$ cat src/rtl/fifo_ctrl_pkg.sv
// Shared definitions for the register-file FIFO controller: default widths,
// output-queue state encoding and the occupancy helper used by the issue rule.
package fifo_ctrl_pkg;

    localparam int FIFO_DW = 32;
    localparam int FIFO_AW = 3;

    // Output-queue state doubles as its word count.
    typedef enum logic [1:0] {
        OQ_EMPTY = 2'd0,
        OQ_ONE   = 2'd1,
        OQ_TWO   = 2'd2
    } oq_state_e;

    // Words held or landing in the output queue after this edge, before any new issue.
    function automatic logic [2:0] oq_occupancy(input logic [1:0] cnt, input logic pend,
                                                input logic pop);
        return {1'b0, cnt} + {2'b00, pend} - {2'b00, pop};
    endfunction

endpackage

$ cat src/rtl/fifo_ctrl_oq.sv
// Two-entry output queue: head drives out_data, skid absorbs the read that was
// already in flight when the consumer stalled.
module fifo_ctrl_oq
    import fifo_ctrl_pkg::*;
#(
    parameter int DW = FIFO_DW
) (
    input  logic          clk,
    input  logic          clr,
    input  logic          load,
    input  logic [DW-1:0] load_data,
    input  logic          pop,
    output logic [DW-1:0] head,
    output logic          valid,
    output oq_state_e     state
);

    logic [DW-1:0] skid;

    assign valid = (state != OQ_EMPTY);

    always_ff @(posedge clk) begin
        if (clr) begin
            state <= OQ_EMPTY;
            head  <= '0;
            skid  <= '0;
        end else begin
            case (state)
                OQ_EMPTY: begin
                    if (load) begin
                        head  <= load_data;
                        state <= OQ_ONE;
                    end
                end
                OQ_ONE: begin
                    if (load && pop) begin
                        head <= load_data;
                    end else if (load) begin
                        skid  <= load_data;
                        state <= OQ_TWO;
                    end else if (pop) begin
                        // head keeps its stale word; consumers ignore it while empty
                        state <= OQ_EMPTY;
                    end
                end
                OQ_TWO: begin
                    if (pop) begin
                        head <= skid;
                        if (load) begin
                            skid <= load_data;
                        end else begin
                            state <= OQ_ONE;
                        end
                    end
                end
                default: state <= OQ_EMPTY;
            endcase
        end
    end

endmodule

$ cat src/rtl/fifo_ctrl.sv
// FIFO sequencer for a synchronous-read register file: pointers, occupancy and
// read issue live here; the output queue hides the one-cycle read latency.
module fifo_ctrl
    import fifo_ctrl_pkg::*;
#(
    parameter int DW = FIFO_DW,
    parameter int AW = FIFO_AW
) (
    input  logic          clk,
    input  logic          rst,
    input  logic          flush,
    input  logic          in_valid,
    output logic          in_ready,
    input  logic [DW-1:0] in_data,
    output logic          out_valid,
    input  logic          out_ready,
    output logic [DW-1:0] out_data,
    output logic          rf_wr_en,
    output logic [AW-1:0] rf_wr_addr,
    output logic [DW-1:0] rf_wr_data,
    output logic [AW-1:0] rf_rd_addr,
    input  logic [DW-1:0] rf_rdata,
    output logic [AW:0]   rf_count
);

    localparam int         DEPTH      = 1 << AW;
    localparam logic [AW:0] FULL_COUNT = (AW+1)'(DEPTH);

    logic [AW-1:0] wr_ptr;
    logic [AW-1:0] rd_ptr;
    logic [AW:0]   count;
    logic          rd_pend;
    logic          push;
    logic          pop;
    logic          issue;
    logic [2:0]    occ_after;
    oq_state_e     oq_state;

    // Handshakes: a word moves on an edge where valid & ready are both high; valid never
    // waits on ready, and in_ready depends on registered state only.
    assign in_ready   = (count != FULL_COUNT);
    assign push       = in_valid & in_ready;
    assign pop        = out_valid & out_ready;
    assign rf_wr_en   = push;
    assign rf_wr_addr = wr_ptr;
    assign rf_wr_data = in_data;
    assign rf_rd_addr = rd_ptr;
    assign rf_count   = count;

    // Only words already counted are read, so a same-edge write to rd_ptr is never fetched.
    assign occ_after = oq_occupancy(oq_state, rd_pend, pop);
    assign issue     = (count != '0) && (occ_after < 3'd2);

    always_ff @(posedge clk) begin
        if (rst || flush) begin
            wr_ptr  <= '0;
            rd_ptr  <= '0;
            count   <= '0;
            rd_pend <= 1'b0;
        end else begin
            if (push) begin
                wr_ptr <= wr_ptr + 1'b1;
            end
            if (issue) begin
                rd_ptr <= rd_ptr + 1'b1;
            end
            rd_pend <= issue;
            count   <= count + (AW+1)'(push) - (AW+1)'(issue);
        end
    end

    fifo_ctrl_oq #(.DW(DW)) u_oq (
        .clk       (clk),
        .clr       (rst | flush),
        .load      (rd_pend),
        .load_data (rf_rdata),
        .pop       (pop),
        .head      (out_data),
        .valid     (out_valid),
        .state     (oq_state)
    );

endmodule

$ cat config.mk
export PLATFORM = ihp-sg13g2
export DESIGN_NAME = fifo_ctrl
export DESIGN_NICKNAME = d
export VERILOG_FILES = /design/src/rtl/fifo_ctrl_pkg.sv /design/src/rtl/fifo_ctrl_oq.sv /design/src/rtl/fifo_ctrl.sv
export SDC_FILE = /design/constraint.sdc
export NUM_CORES = 1
export LEC_CHECK = 0
export ABC_AREA = 1
export BUFFER_PORTS_ARGS = -buffer_cell sg13g2_buf_1
export CAP_MARGIN = 40
export CORE_MARGIN = 24
export CORE_UTILIZATION = 51
export CTS_BUF_LIST = sg13g2_buf_4 sg13g2_buf_8 sg13g2_buf_16
export CTS_CLUSTER_DIAMETER = 80
export CTS_CLUSTER_SIZE = 6
export DETAILED_ROUTE_END_ITERATION = 10
export MAX_ROUTING_LAYER = Metal4
export PLACE_DENSITY = 0.82
export SYNTH_ARGS = -nofsm -noshare
export SYNTH_HDL_FRONTEND = slang
export SYNTH_SLANG_ARGS = --single-unit
$ cat constraint.sdc
create_clock -name clk -period 1.5 [get_ports clk]
set_input_delay 0.075 -clock clk [delete_from_list [all_inputs] [get_ports clk]]
set_output_delay 0.075 -clock clk [all_outputs]
set_load 0.005 [all_outputs]
==> flow_metrics.py, run 1 <==
metrics = {
    "cts": {
        "clock_latency_ns": 0.46,
        "clkSlewWorstSetupHoldPaths_ns": 0.04,
        "clock_sinks": 77,
        "cts_buffers": 17,
        "htree_levels": 4,
        "cts_tree": "done",
        "cts_root_buf": "buf_4",
        "cts_buffer_depth": 2,
    },
    "synthesis": {
        "synth_seq_cells": 77,
        "yosysUniqueCellTypes": 22,
        "yosysTopAreaCell": "dfrbpq_1",
        "synthFlopType": "dfrbpq_1",
        "seq_area_frac_synth": 0.559,
        "synth_commonest_cells": "a21oi_1, dfrbpq_1, o21ai_1, buf_1, inv_1",
        "yosysWarnings": 1,
        "ys_top_cells_by_area": "dfrbpq_1, a21oi_1, o21ai_1",
        "avgSynthCellArea_um2": 15.3,
        "synthesis.area_um2": 6740,
        "synth_cells": 442,
        "synth_top_area_share": 0.559,
        "synth.most_common_cell": "a21oi_1",
    },
    "layout": {
        "layout-drive-gt1-share": 0.0459,
        "n_antenna_cell": 0,
        "final_area_um2": 9250,
        "stdcell_count": 653,
        "final_nets": 721,
        "area_growth_pct": 37.2,
        "fill_cells": 549,
    },
    "floorplanning": {
        "start_util": 0.536,
        "tapCellCount": 0,
        "die_area_um2": 26600,
        "row_count": 29,
        "die_x_um": 163,
        "die_h_um": 163,
        "core_um2": 12600,
        "io_pins": 146,
    },
    "placement": {
        "placed_cells": 590,
        "io_buffer_count": 81,
        "dp_hpwl_um": 10300,
        "placed_cell_area_um2": 7830,
        "detailedPlace.worstSlack_ns": 0.0495,
        "gp_congestion": 0.632,
    },
    "critical_path": {
        "worstSetupEndpointType": "register",
        "path_buf_inv": 2,
        "crit_path_max_fanout": 8,
        "r2r_slack_ns": 0.12,
        "start_kind": "register",
        "crit_slowest_cell": "dlygate4sd3_1",
        "cp_cell_sequence": "nand3_1, nand2_2, nand3_1, buf_2, o21ai_1, dlygate4sd3_1, a21oi_1",
        "crit_arrival_ns": 1.73,
        "path_delay_family": "buffers and inverters",
        "worst_ep_required_time_ns": 1.84,
        "path_common_cell": "nand3_1",
        "crit_path_max_incr_delay_ns": 0.39,
        "crit_type": "reg2reg",
    },
    "timing": {
        "fmax_mhz": 724,
        "post-route-period-util": 0.921,
        "drv_fanout": 1,
        "worst_pin_slew_ns": 0.336,
        "clock_skew_ns": 0.00600,
        "setup_slack_ns": 0.119,
        "finalSetupViolCount": 0,
        "setup_tns_ns": 0,
        "final_max_slew_viol_count": 0,
        "slew_headroom": 0.866,
        "finalHoldViolCount": 0,
        "period_needed_ns": 1.38,
    },
    "drt": {
        "ant_nets": 0,
        "post_drt_via_cell_ratio": 5.36,
        "initialDrtViolationCount": 194,
        "routed_wl_um": 14100,
        "drt_first_pass_iters": 4,
        "drc": 0,
        "vias": 3500,
        "drt-wirelength-per-cell_um": 21.6,
    },
    "power": {
        "power_mw": 6.17,
        "leakagePower_nw": 273,
        "vdd_drop_max_uv": 8250,
        "power_density_nw_per_um2": 666,
    },
    "flow_run": {
        "maxCapViolCount": 0,
    },
    "outcome": {
        "status": "finished with violations",
        "failed_checks": "max-fanout violations",
    },
    "hold_path": {
        "hold_class": "in2out",
    },
    "global_route": {
        "track_usage": 0.105,
        "metal4_usage": 0.00274,
        "grt_max_degree": 17,
        "use_metal2": 0.215,
        "top_usage_layer": "Metal2",
        "grt_pass1_wl_um": 22700,
        "antenna_found_initial": 0,
        "grt_overflow": 0,
        "use_metal3": 0.0986,
        "first_global_vias": 3508,
    },
}
==> placed cells by master (no fill, tap or decap) <==
cell / instances
nand3b_1: 1
xor2_1: 2
xnor2_1: 2
nor2b_2: 1
nand2_2: 3
nor3_1: 5
nand2_1: 18
dfrbpq_1: 77
nor2b_1: 1
and3_1: 1
o21ai_1: 70
buf_4: 3
a21oi_2: 1
tiehi: 77
buf_2: 4
inv_4: 1
nand2b_1: 1
nand2b_2: 1
a21oi_1: 100
nor2_1: 42
dlygate4sd3_1: 38
buf_16: 16
nand3_1: 5
inv_1: 51
nand4_1: 1
buf_1: 131
==> registers in the layout, summed over array words and instances (netlist names) <==
signal      cells
rf_wr_addr      3
u_oq.state      2
u_oq.skid      32
rf_rd_addr      3
rd_pend         1
rf_count        4
u_oq.head      32
==> worst register-to-register path: stages (launching register included) <==
cell and delay (ns):
dfrbpq_1 0.23, nand3_1 0.16, nand2_2 0.08, nand3_1 0.12, buf_2 0.15, o21ai_1 0.10
dlygate4sd3_1 0.39, a21oi_1 0.03
==> power by group <==
| part | switching, mW | internal [mW] |
|---|---|---|
| clock | 0.664 | 1.64 |
| sequential | 0.0679 | 2.97 |
| combinational | 0.458 | 0.370 |
| total | 1.19 | 4.98 |
==> worst paths after layout <==
check                                  start                         end  depth (start not counted)
setup reg to reg  u_oq.state[1]$_SDFFE_PP0P_  u_oq.skid[13]$_SDFFE_PP0P_                          7
hold reg to reg   rf_wr_addr[2]$_SDFFE_PP0P_  rf_wr_addr[2]$_SDFFE_PP0P_                          1
hold / removal                   in_data[17]              rf_wr_data[17]                          0
setup / recovery  u_oq.state[1]$_SDFFE_PP0P_  u_oq.skid[13]$_SDFFE_PP0P_                          7
==> through the flow <==
step	utilization	hold slack, ns
final	0.736	0.150
after global routing	0.736	0.150
after CTS	0.733	0.150
after detailed placement	0.623	0.150
after global placement	0.623	0.150
after floorplan	-	0.203
==> routing by layer <==
layer | part of all wire | routed length [um]
Metal5 | 0 | 0
Metal4 | 0.043 | 599
Metal2 | 0.59 | 8260
Metal3 | 0.37 | 5210
==> what timing repair did <==
action | CTS | global route
endpoints found under the hold margin | 69 | 0
endpoints found under the setup margin | 0 | 3
setup buffers | 0 | 5
hold buffers | 38 | 0
resized for setup | 0 | 1
==> cells by family (layout without fill, tap and decap cells) <==
group / Yosys count / after routing / synth area share
AO/OA/AOI/OAI: 171 / 171 / 0.231
XOR/XNOR: 4 / 4 / 0.00861
buffers and inverters: 109 / 244 / 0.105
flip-flops: 77 / 77 / 0.559
other: 1 / 77 / 0.00108
AND/OR/NAND/NOR: 80 / 80 / 0.0950
==> area by class of cell <==
type / instances / area (um^2) / share of cell area
multi-input combinational: 255 / 2260 / 0.244
clock buffer: 17 / 740 / 0.0800
timing repair buffer: 175 / 1640 / 0.177
sequential: 77 / 3770 / 0.408
inverter: 49 / 272 / 0.0294
clock inverter: 3 / 16.3 / 0.00177
tie: 77 / 559 / 0.0604
(Power assumes the default switching activity.)
==> inputs of run 2 (changes only) <==
--- a/config.mk
+++ b/config.mk
@@ -9,13 +9,13 @@
 export BUFFER_PORTS_ARGS = -buffer_cell sg13g2_buf_1
 export CAP_MARGIN = 40
 export CORE_MARGIN = 24
-export CORE_UTILIZATION = 51
+export CORE_UTILIZATION = 55
 export CTS_BUF_LIST = sg13g2_buf_4 sg13g2_buf_8 sg13g2_buf_16
 export CTS_CLUSTER_DIAMETER = 80
 export CTS_CLUSTER_SIZE = 6
 export DETAILED_ROUTE_END_ITERATION = 10
 export MAX_ROUTING_LAYER = Metal4
-export PLACE_DENSITY = 0.82
+export PLACE_DENSITY = 0.88
 export SYNTH_ARGS = -nofsm -noshare
 export SYNTH_HDL_FRONTEND = slang
 export SYNTH_SLANG_ARGS = --single-unit
==> constraint.sdc (replaced) <==
create_clock -name clk -period 1.65 [get_ports clk]
set_input_delay 0.0825 -clock clk [delete_from_list [all_inputs] [get_ports clk]]
set_output_delay 0.0825 -clock clk [all_outputs]
set_load 0.005 [all_outputs]
==> flow_metrics.py, run 2 (same netlist as run 1, synthesis figures left out) <==
metrics = {
    "floorplanning": {
        "io_pins": 146,
        "core_um2": 11700,
        "die_x_um": 159,
        "tapCellCount": 0,
        "start_util": 0.577,
        "die_area_um2": 25200,
        "die_h_um": 159,
        "row_count": 28,
    },
    "drt": {
        "vias": 3417,
        "initialDrtViolationCount": 173,
        "post_drt_via_cell_ratio": 5.35,
        "drt_first_pass_iters": 4,
        "ant_nets": 0,
        "drc": 0,
        "routed_wl_um": 13700,
        "drt-wirelength-per-cell_um": 21.4,
    },
    "flow_run": {
        "maxCapViolCount": 0,
    },
    "timing": {
        "fmax_mhz": 669,
        "finalSetupViolCount": 0,
        "setup_tns_ns": 0,
        "worst_pin_slew_ns": 0.326,
        "finalHoldViolCount": 0,
        "clock_skew_ns": 0.00392,
        "post-route-period-util": 0.906,
        "period_needed_ns": 1.49,
        "drv_fanout": 1,
        "rsz0062_at_grt": "false",
        "slew_headroom": 0.870,
        "final_max_slew_viol_count": 0,
    },
    "layout": {
        "area_growth_pct": 35.3,
        "layout_commonest_cell": "buf_1",
        "n_antenna_cell": 0,
        "stdcell_count": 639,
        "layout_common_cells": "buf_1, a21oi_1, dfrbpq_1, tiehi, o21ai_1",
        "final_nets": 707,
        "fill_cells": 473,
        "layout-drive-gt1-share": 0.0438,
    },
    "placement": {
        "dp_hpwl_um": 10200,
        "io_buffer_count": 81,
        "gp_congestion": 0.609,
        "placed_cells": 585,
    },
    "cts": {
        "htree_levels": 4,
        "cts_root_buf": "buf_4",
        "clock_sinks": 77,
        "ctsHoldBuffers": 34,
        "clock_latency_ns": 0.45,
        "clkSlewWorstSetupHoldPaths_ns": 0.03,
        "cts_setup_buffers": 0,
        "cts_tree": "done",
        "cts_buffers": 17,
        "cts_buffer_depth": 2,
        "cts_resized": 0,
    },
    "critical_path": {
        "path_common_cell": "nand3_1",
        "worst_ep_required_time_ns": 1.99,
        "crit_arrival_ns": 1.83,
        "crit_path_max_fanout": 5,
        "crit_type": "reg2reg",
        "worstSetupEndpointType": "register",
        "crit_path_max_incr_delay_ns": 0.30,
        "cp_cell_sequence": "nand3_1, nand2_2, nand4_1, xnor2_1, nand3_1, nand2_1, nand2b_2, nor2b_2",
        "crit_slowest_cell": "nand4_1",
        "start_kind": "register",
    },
    "global_route": {
        "first_global_vias": 3450,
        "grt_overflow": 0,
        "grt_max_degree": 17,
        "antenna_found_initial": 0,
        "track_usage": 0.105,
        "grt_pass1_wl_um": 22000,
    },
    "power": {
        "vdd_drop_max_uv": 10100,
        "power_density_nw_per_um2": 608,
        "leakagePower_nw": 228,
    },
    "outcome": {
        "status": "finished with violations",
        "failed_checks": "max-fanout violations",
    },
    "hold_path": {
        "hold_class": "in2reg",
    },
}
==> run 2: final timing paths <==
kind	startpoint	to	slack, ns	cells past startpoint
worst min-delay path	flush	u_oq.skid[13]$_SDFFE_PP0P_	0.03	5
worst max register to register	u_oq.state[1]$_SDFFE_PP0P_	rf_count[3]$_SDFF_PP0_	0.16	8
worst min register to register	rf_wr_addr[2]$_SDFFE_PP0P_	rf_wr_addr[2]$_SDFFE_PP0P_	0.29	1
worst max-delay path	u_oq.state[1]$_SDFFE_PP0P_	rf_count[3]$_SDFF_PP0_	0.16	8
==> run 2: layout make-up <==
cell class	instances	area [um^2]	area share
flip-flops and latches	77	3770	0.413
clock buffers	17	740	0.0811
multi-input cells	255	2260	0.247
inverters	49	272	0.0298
tie cells	77	559	0.0612
repair buffers	161	1510	0.165
clock inverters	3	16.3	0.00179
==> run 2: per-stage QoR <==
step                hold slack [ns]  cell area, um^2  power, mW  utilization  worst slack, ns
floorplan                     0.218             7290       3.23            -            0.403
global placement              0.165             7790       3.40        0.667            0.326
detailed placement            0.165             7810       3.44        0.669            0.176
CTS                          0.0129             9120       5.57        0.781            0.168
global route                 0.0290             9120       5.77        0.781           0.0382
finish                       0.0305             9120       5.55        0.781            0.155
==> run 2: per-layer routing <==
metal / routed length [um] / share of wire / global-route usage
Metal5: 0 / 0 / -
Metal3: 5360 / 0.39 / 0.106
Metal4: 567 / 0.042 / 0.00333
Metal2: 7730 / 0.57 / 0.204
==> run 2: worst max-delay path, delay by kind of cell, from the launching register on <==
| kind | cells | cell delay [ns] |
|---|---|---|
| xor gates and xnor gates | 1 | 0.23 |
| and+or+nand+nor | 7 | 0.91 |
| DFF | 1 | 0.23 |
==> run 2: where the power goes <==
| group | internal [mW] | switching [mW] |
|---|---|---|
| clock network | 1.48 | 0.591 |
| logic | 0.308 | 0.405 |
| registers | 2.70 | 0.0614 |
==> inputs of run 3 (changes only) <==
==> constraint.sdc (replaced) <==
create_clock -name clk -period 1.65 [get_ports clk]
set_input_delay 0.165 -clock clk [delete_from_list [all_inputs] [get_ports clk]]
set_output_delay 0.165 -clock clk [all_outputs]
set_load 0.005 [all_outputs]
==> flow_metrics.py, run 3 (same netlist as run 1, synthesis figures left out) <==
metrics = {
    "cts": {
        "cts_root_buf": "buf_4",
        "cts_resized": 0,
        "clock_sinks": 77,
        "htree_levels": 4,
        "cts_buffer_depth": 2,
        "cts_buffers": 17,
        "clkSlewWorstSetupHoldPaths_ns": 0.03,
        "clock_latency_ns": 0.46,
        "ctsHoldBuffers": 32,
        "cts_setup_buffers": 0,
        "cts_tree": "done",
    },
    "placement": {
        "placed_cells": 582,
        "io_buffer_count": 81,
        "dp_hpwl_um": 10400,
        "detailedPlace.worstSlack_ns": 0.187,
        "gp_congestion": 0.612,
    },
    "critical_path": {
        "path_delay_family": "simple AND/OR/NAND/NOR gates",
        "path_buf_inv": 0,
        "start_kind": "register",
        "cp_cell_sequence": "nand3_1, nand2_2, nand4_1, xnor2_1, nand3_1, nand2_1, nand2b_2, nor2b_2",
        "crit_type": "reg2reg",
        "path_common_cell": "nand3_1",
        "worstSetupEndpointType": "register",
        "crit_path_max_incr_delay_ns": 0.29,
        "crit_slowest_cell": "nand4_1",
        "crit_path_max_fanout": 5,
        "worst_ep_required_time_ns": 1.99,
        "crit_arrival_ns": 1.81,
    },
    "layout": {
        "layout-drive-gt1-share": 0.0442,
        "layout_common_cells": "buf_1, a21oi_1, dfrbpq_1, tiehi, o21ai_1",
        "final_util": 0.775,
        "stdcell_count": 634,
        "layout_commonest_cell": "buf_1",
        "area_growth_pct": 34.2,
        "final_nets": 702,
        "fill_cells": 481,
        "n_antenna_cell": 0,
    },
    "power": {
        "vdd_drop_max_uv": 6210,
        "leakagePower_nw": 231,
        "power_density_nw_per_um2": 613,
        "power_frac_clock": 0.375,
        "power_mw": 5.54,
        "sw_frac_of_total": 0.190,
        "p_comb_frac": 0.127,
        "pwr-share-seq": 0.498,
        "power.switching_mw": 1.05,
        "p_int_mw": 4.49,
    },
    "global_route": {
        "antenna_found_initial": 0,
        "first_global_vias": 3480,
        "grt_overflow": 0,
        "grt_pass1_wl_um": 22200,
        "track_usage": 0.106,
        "grt_max_degree": 17,
    },
    "hold_path": {
        "hold_class": "in2reg",
    },
    "floorplanning": {
        "io_pins": 146,
        "die_x_um": 159,
        "start_util": 0.577,
        "tapCellCount": 0,
        "die_h_um": 159,
        "core_um2": 11700,
        "row_count": 28,
        "die_area_um2": 25200,
    },
    "drt": {
        "post_drt_via_cell_ratio": 5.42,
        "routed_wl_um": 13800,
        "initialDrtViolationCount": 259,
        "vias": 3435,
        "drt_first_pass_iters": 4,
        "ant_nets": 0,
        "drc": 0,
        "drt-wirelength-per-cell_um": 21.7,
    },
    "outcome": {
        "status": "finished with violations",
        "failed_checks": "max-fanout violations",
    },
    "timing": {
        "setup_tns_ns": 0,
        "clock_skew_ns": 0.00351,
        "post-route-period-util": 0.887,
        "setup_slack_ns": 0.186,
        "final_max_slew_viol_count": 0,
        "fmax_mhz": 683,
        "rsz0062_at_grt": "false",
        "worst_pin_slew_ns": 0.328,
        "period_needed_ns": 1.46,
        "finalHoldViolCount": 0,
        "drv_fanout": 1,
        "finalSetupViolCount": 0,
        "slew_headroom": 0.869,
    },
    "flow_run": {
        "maxCapViolCount": 0,
    },
}
[run 3: power by group through the flow]
stage | logic (mW) | registers [mW] | clock network [mW]
finish | 0.704 | 2.76 | 2.08
detailed placement | 0.651 | 2.79 | 0
global route | 0.786 | 2.77 | 2.19
CTS | 0.703 | 2.76 | 2.11
global placement | 0.623 | 2.78 | 0
floorplan | 0.449 | 2.78 | 0
[run 3: worst paths after layout]
| path | startpoint | endpoint | slack [ns] | depth (start not counted) |
|---|---|---|---|---|
| worst max-delay path | u_oq.state[1]$_SDFFE_PP0P_ | rf_count[3]$_SDFF_PP0_ | 0.19 | 8 |
| worst max register to register | u_oq.state[1]$_SDFFE_PP0P_ | rf_count[3]$_SDFF_PP0_ | 0.19 | 8 |
| worst min-delay path | out_ready | u_oq.state[1]$_SDFFE_PP0P_ | 0.02 | 4 |
| worst min register to register | rf_rd_addr[2]$_SDFFE_PP0P_ | rf_rd_addr[2]$_SDFFE_PP0P_ | 0.29 | 1 |
[run 3: area by class of cell]
type                    instances  area, um^2  share of cell area
multi-input cells             255        2260               0.249
inverters                      49         272              0.0301
tie cells                      77         559              0.0617
clock buffers                  17         740              0.0818
repair buffers                156        1440               0.159
flip-flops and latches         77        3770               0.417
clock inverters                 3        16.3             0.00180
[run 3: per-layer routing]
metal / vias up / GRT usage / part of all wire / wire length (um)
Metal5: - / - / 0 / 0
Metal4: 0 / 0.00210 / 0.039 / 543
Metal3: 120 / 0.102 / 0.38 / 5250
Metal2: 1519 / 0.215 / 0.58 / 7960
Metal1: 1796 / - / - / -
[run 3: stage by stage]
| stage | hold slack, ns | area, um^2 |
|---|---|---|
| global placement | 0.272 | 7770 |
| CTS | 0.00896 | 9050 |
| global route | 0.0250 | 9050 |
| floorplan | 0.269 | 7290 |
| detailed placement | 0.278 | 7770 |
| finish | 0.0221 | 9050 |
[run 3: worst min-delay path, delay by kind of cell]
family | cells | cell delay (ns)
AOI/OAI and AO/OA | 2 | 0.15
buffers and inverters | 2 | 0.11
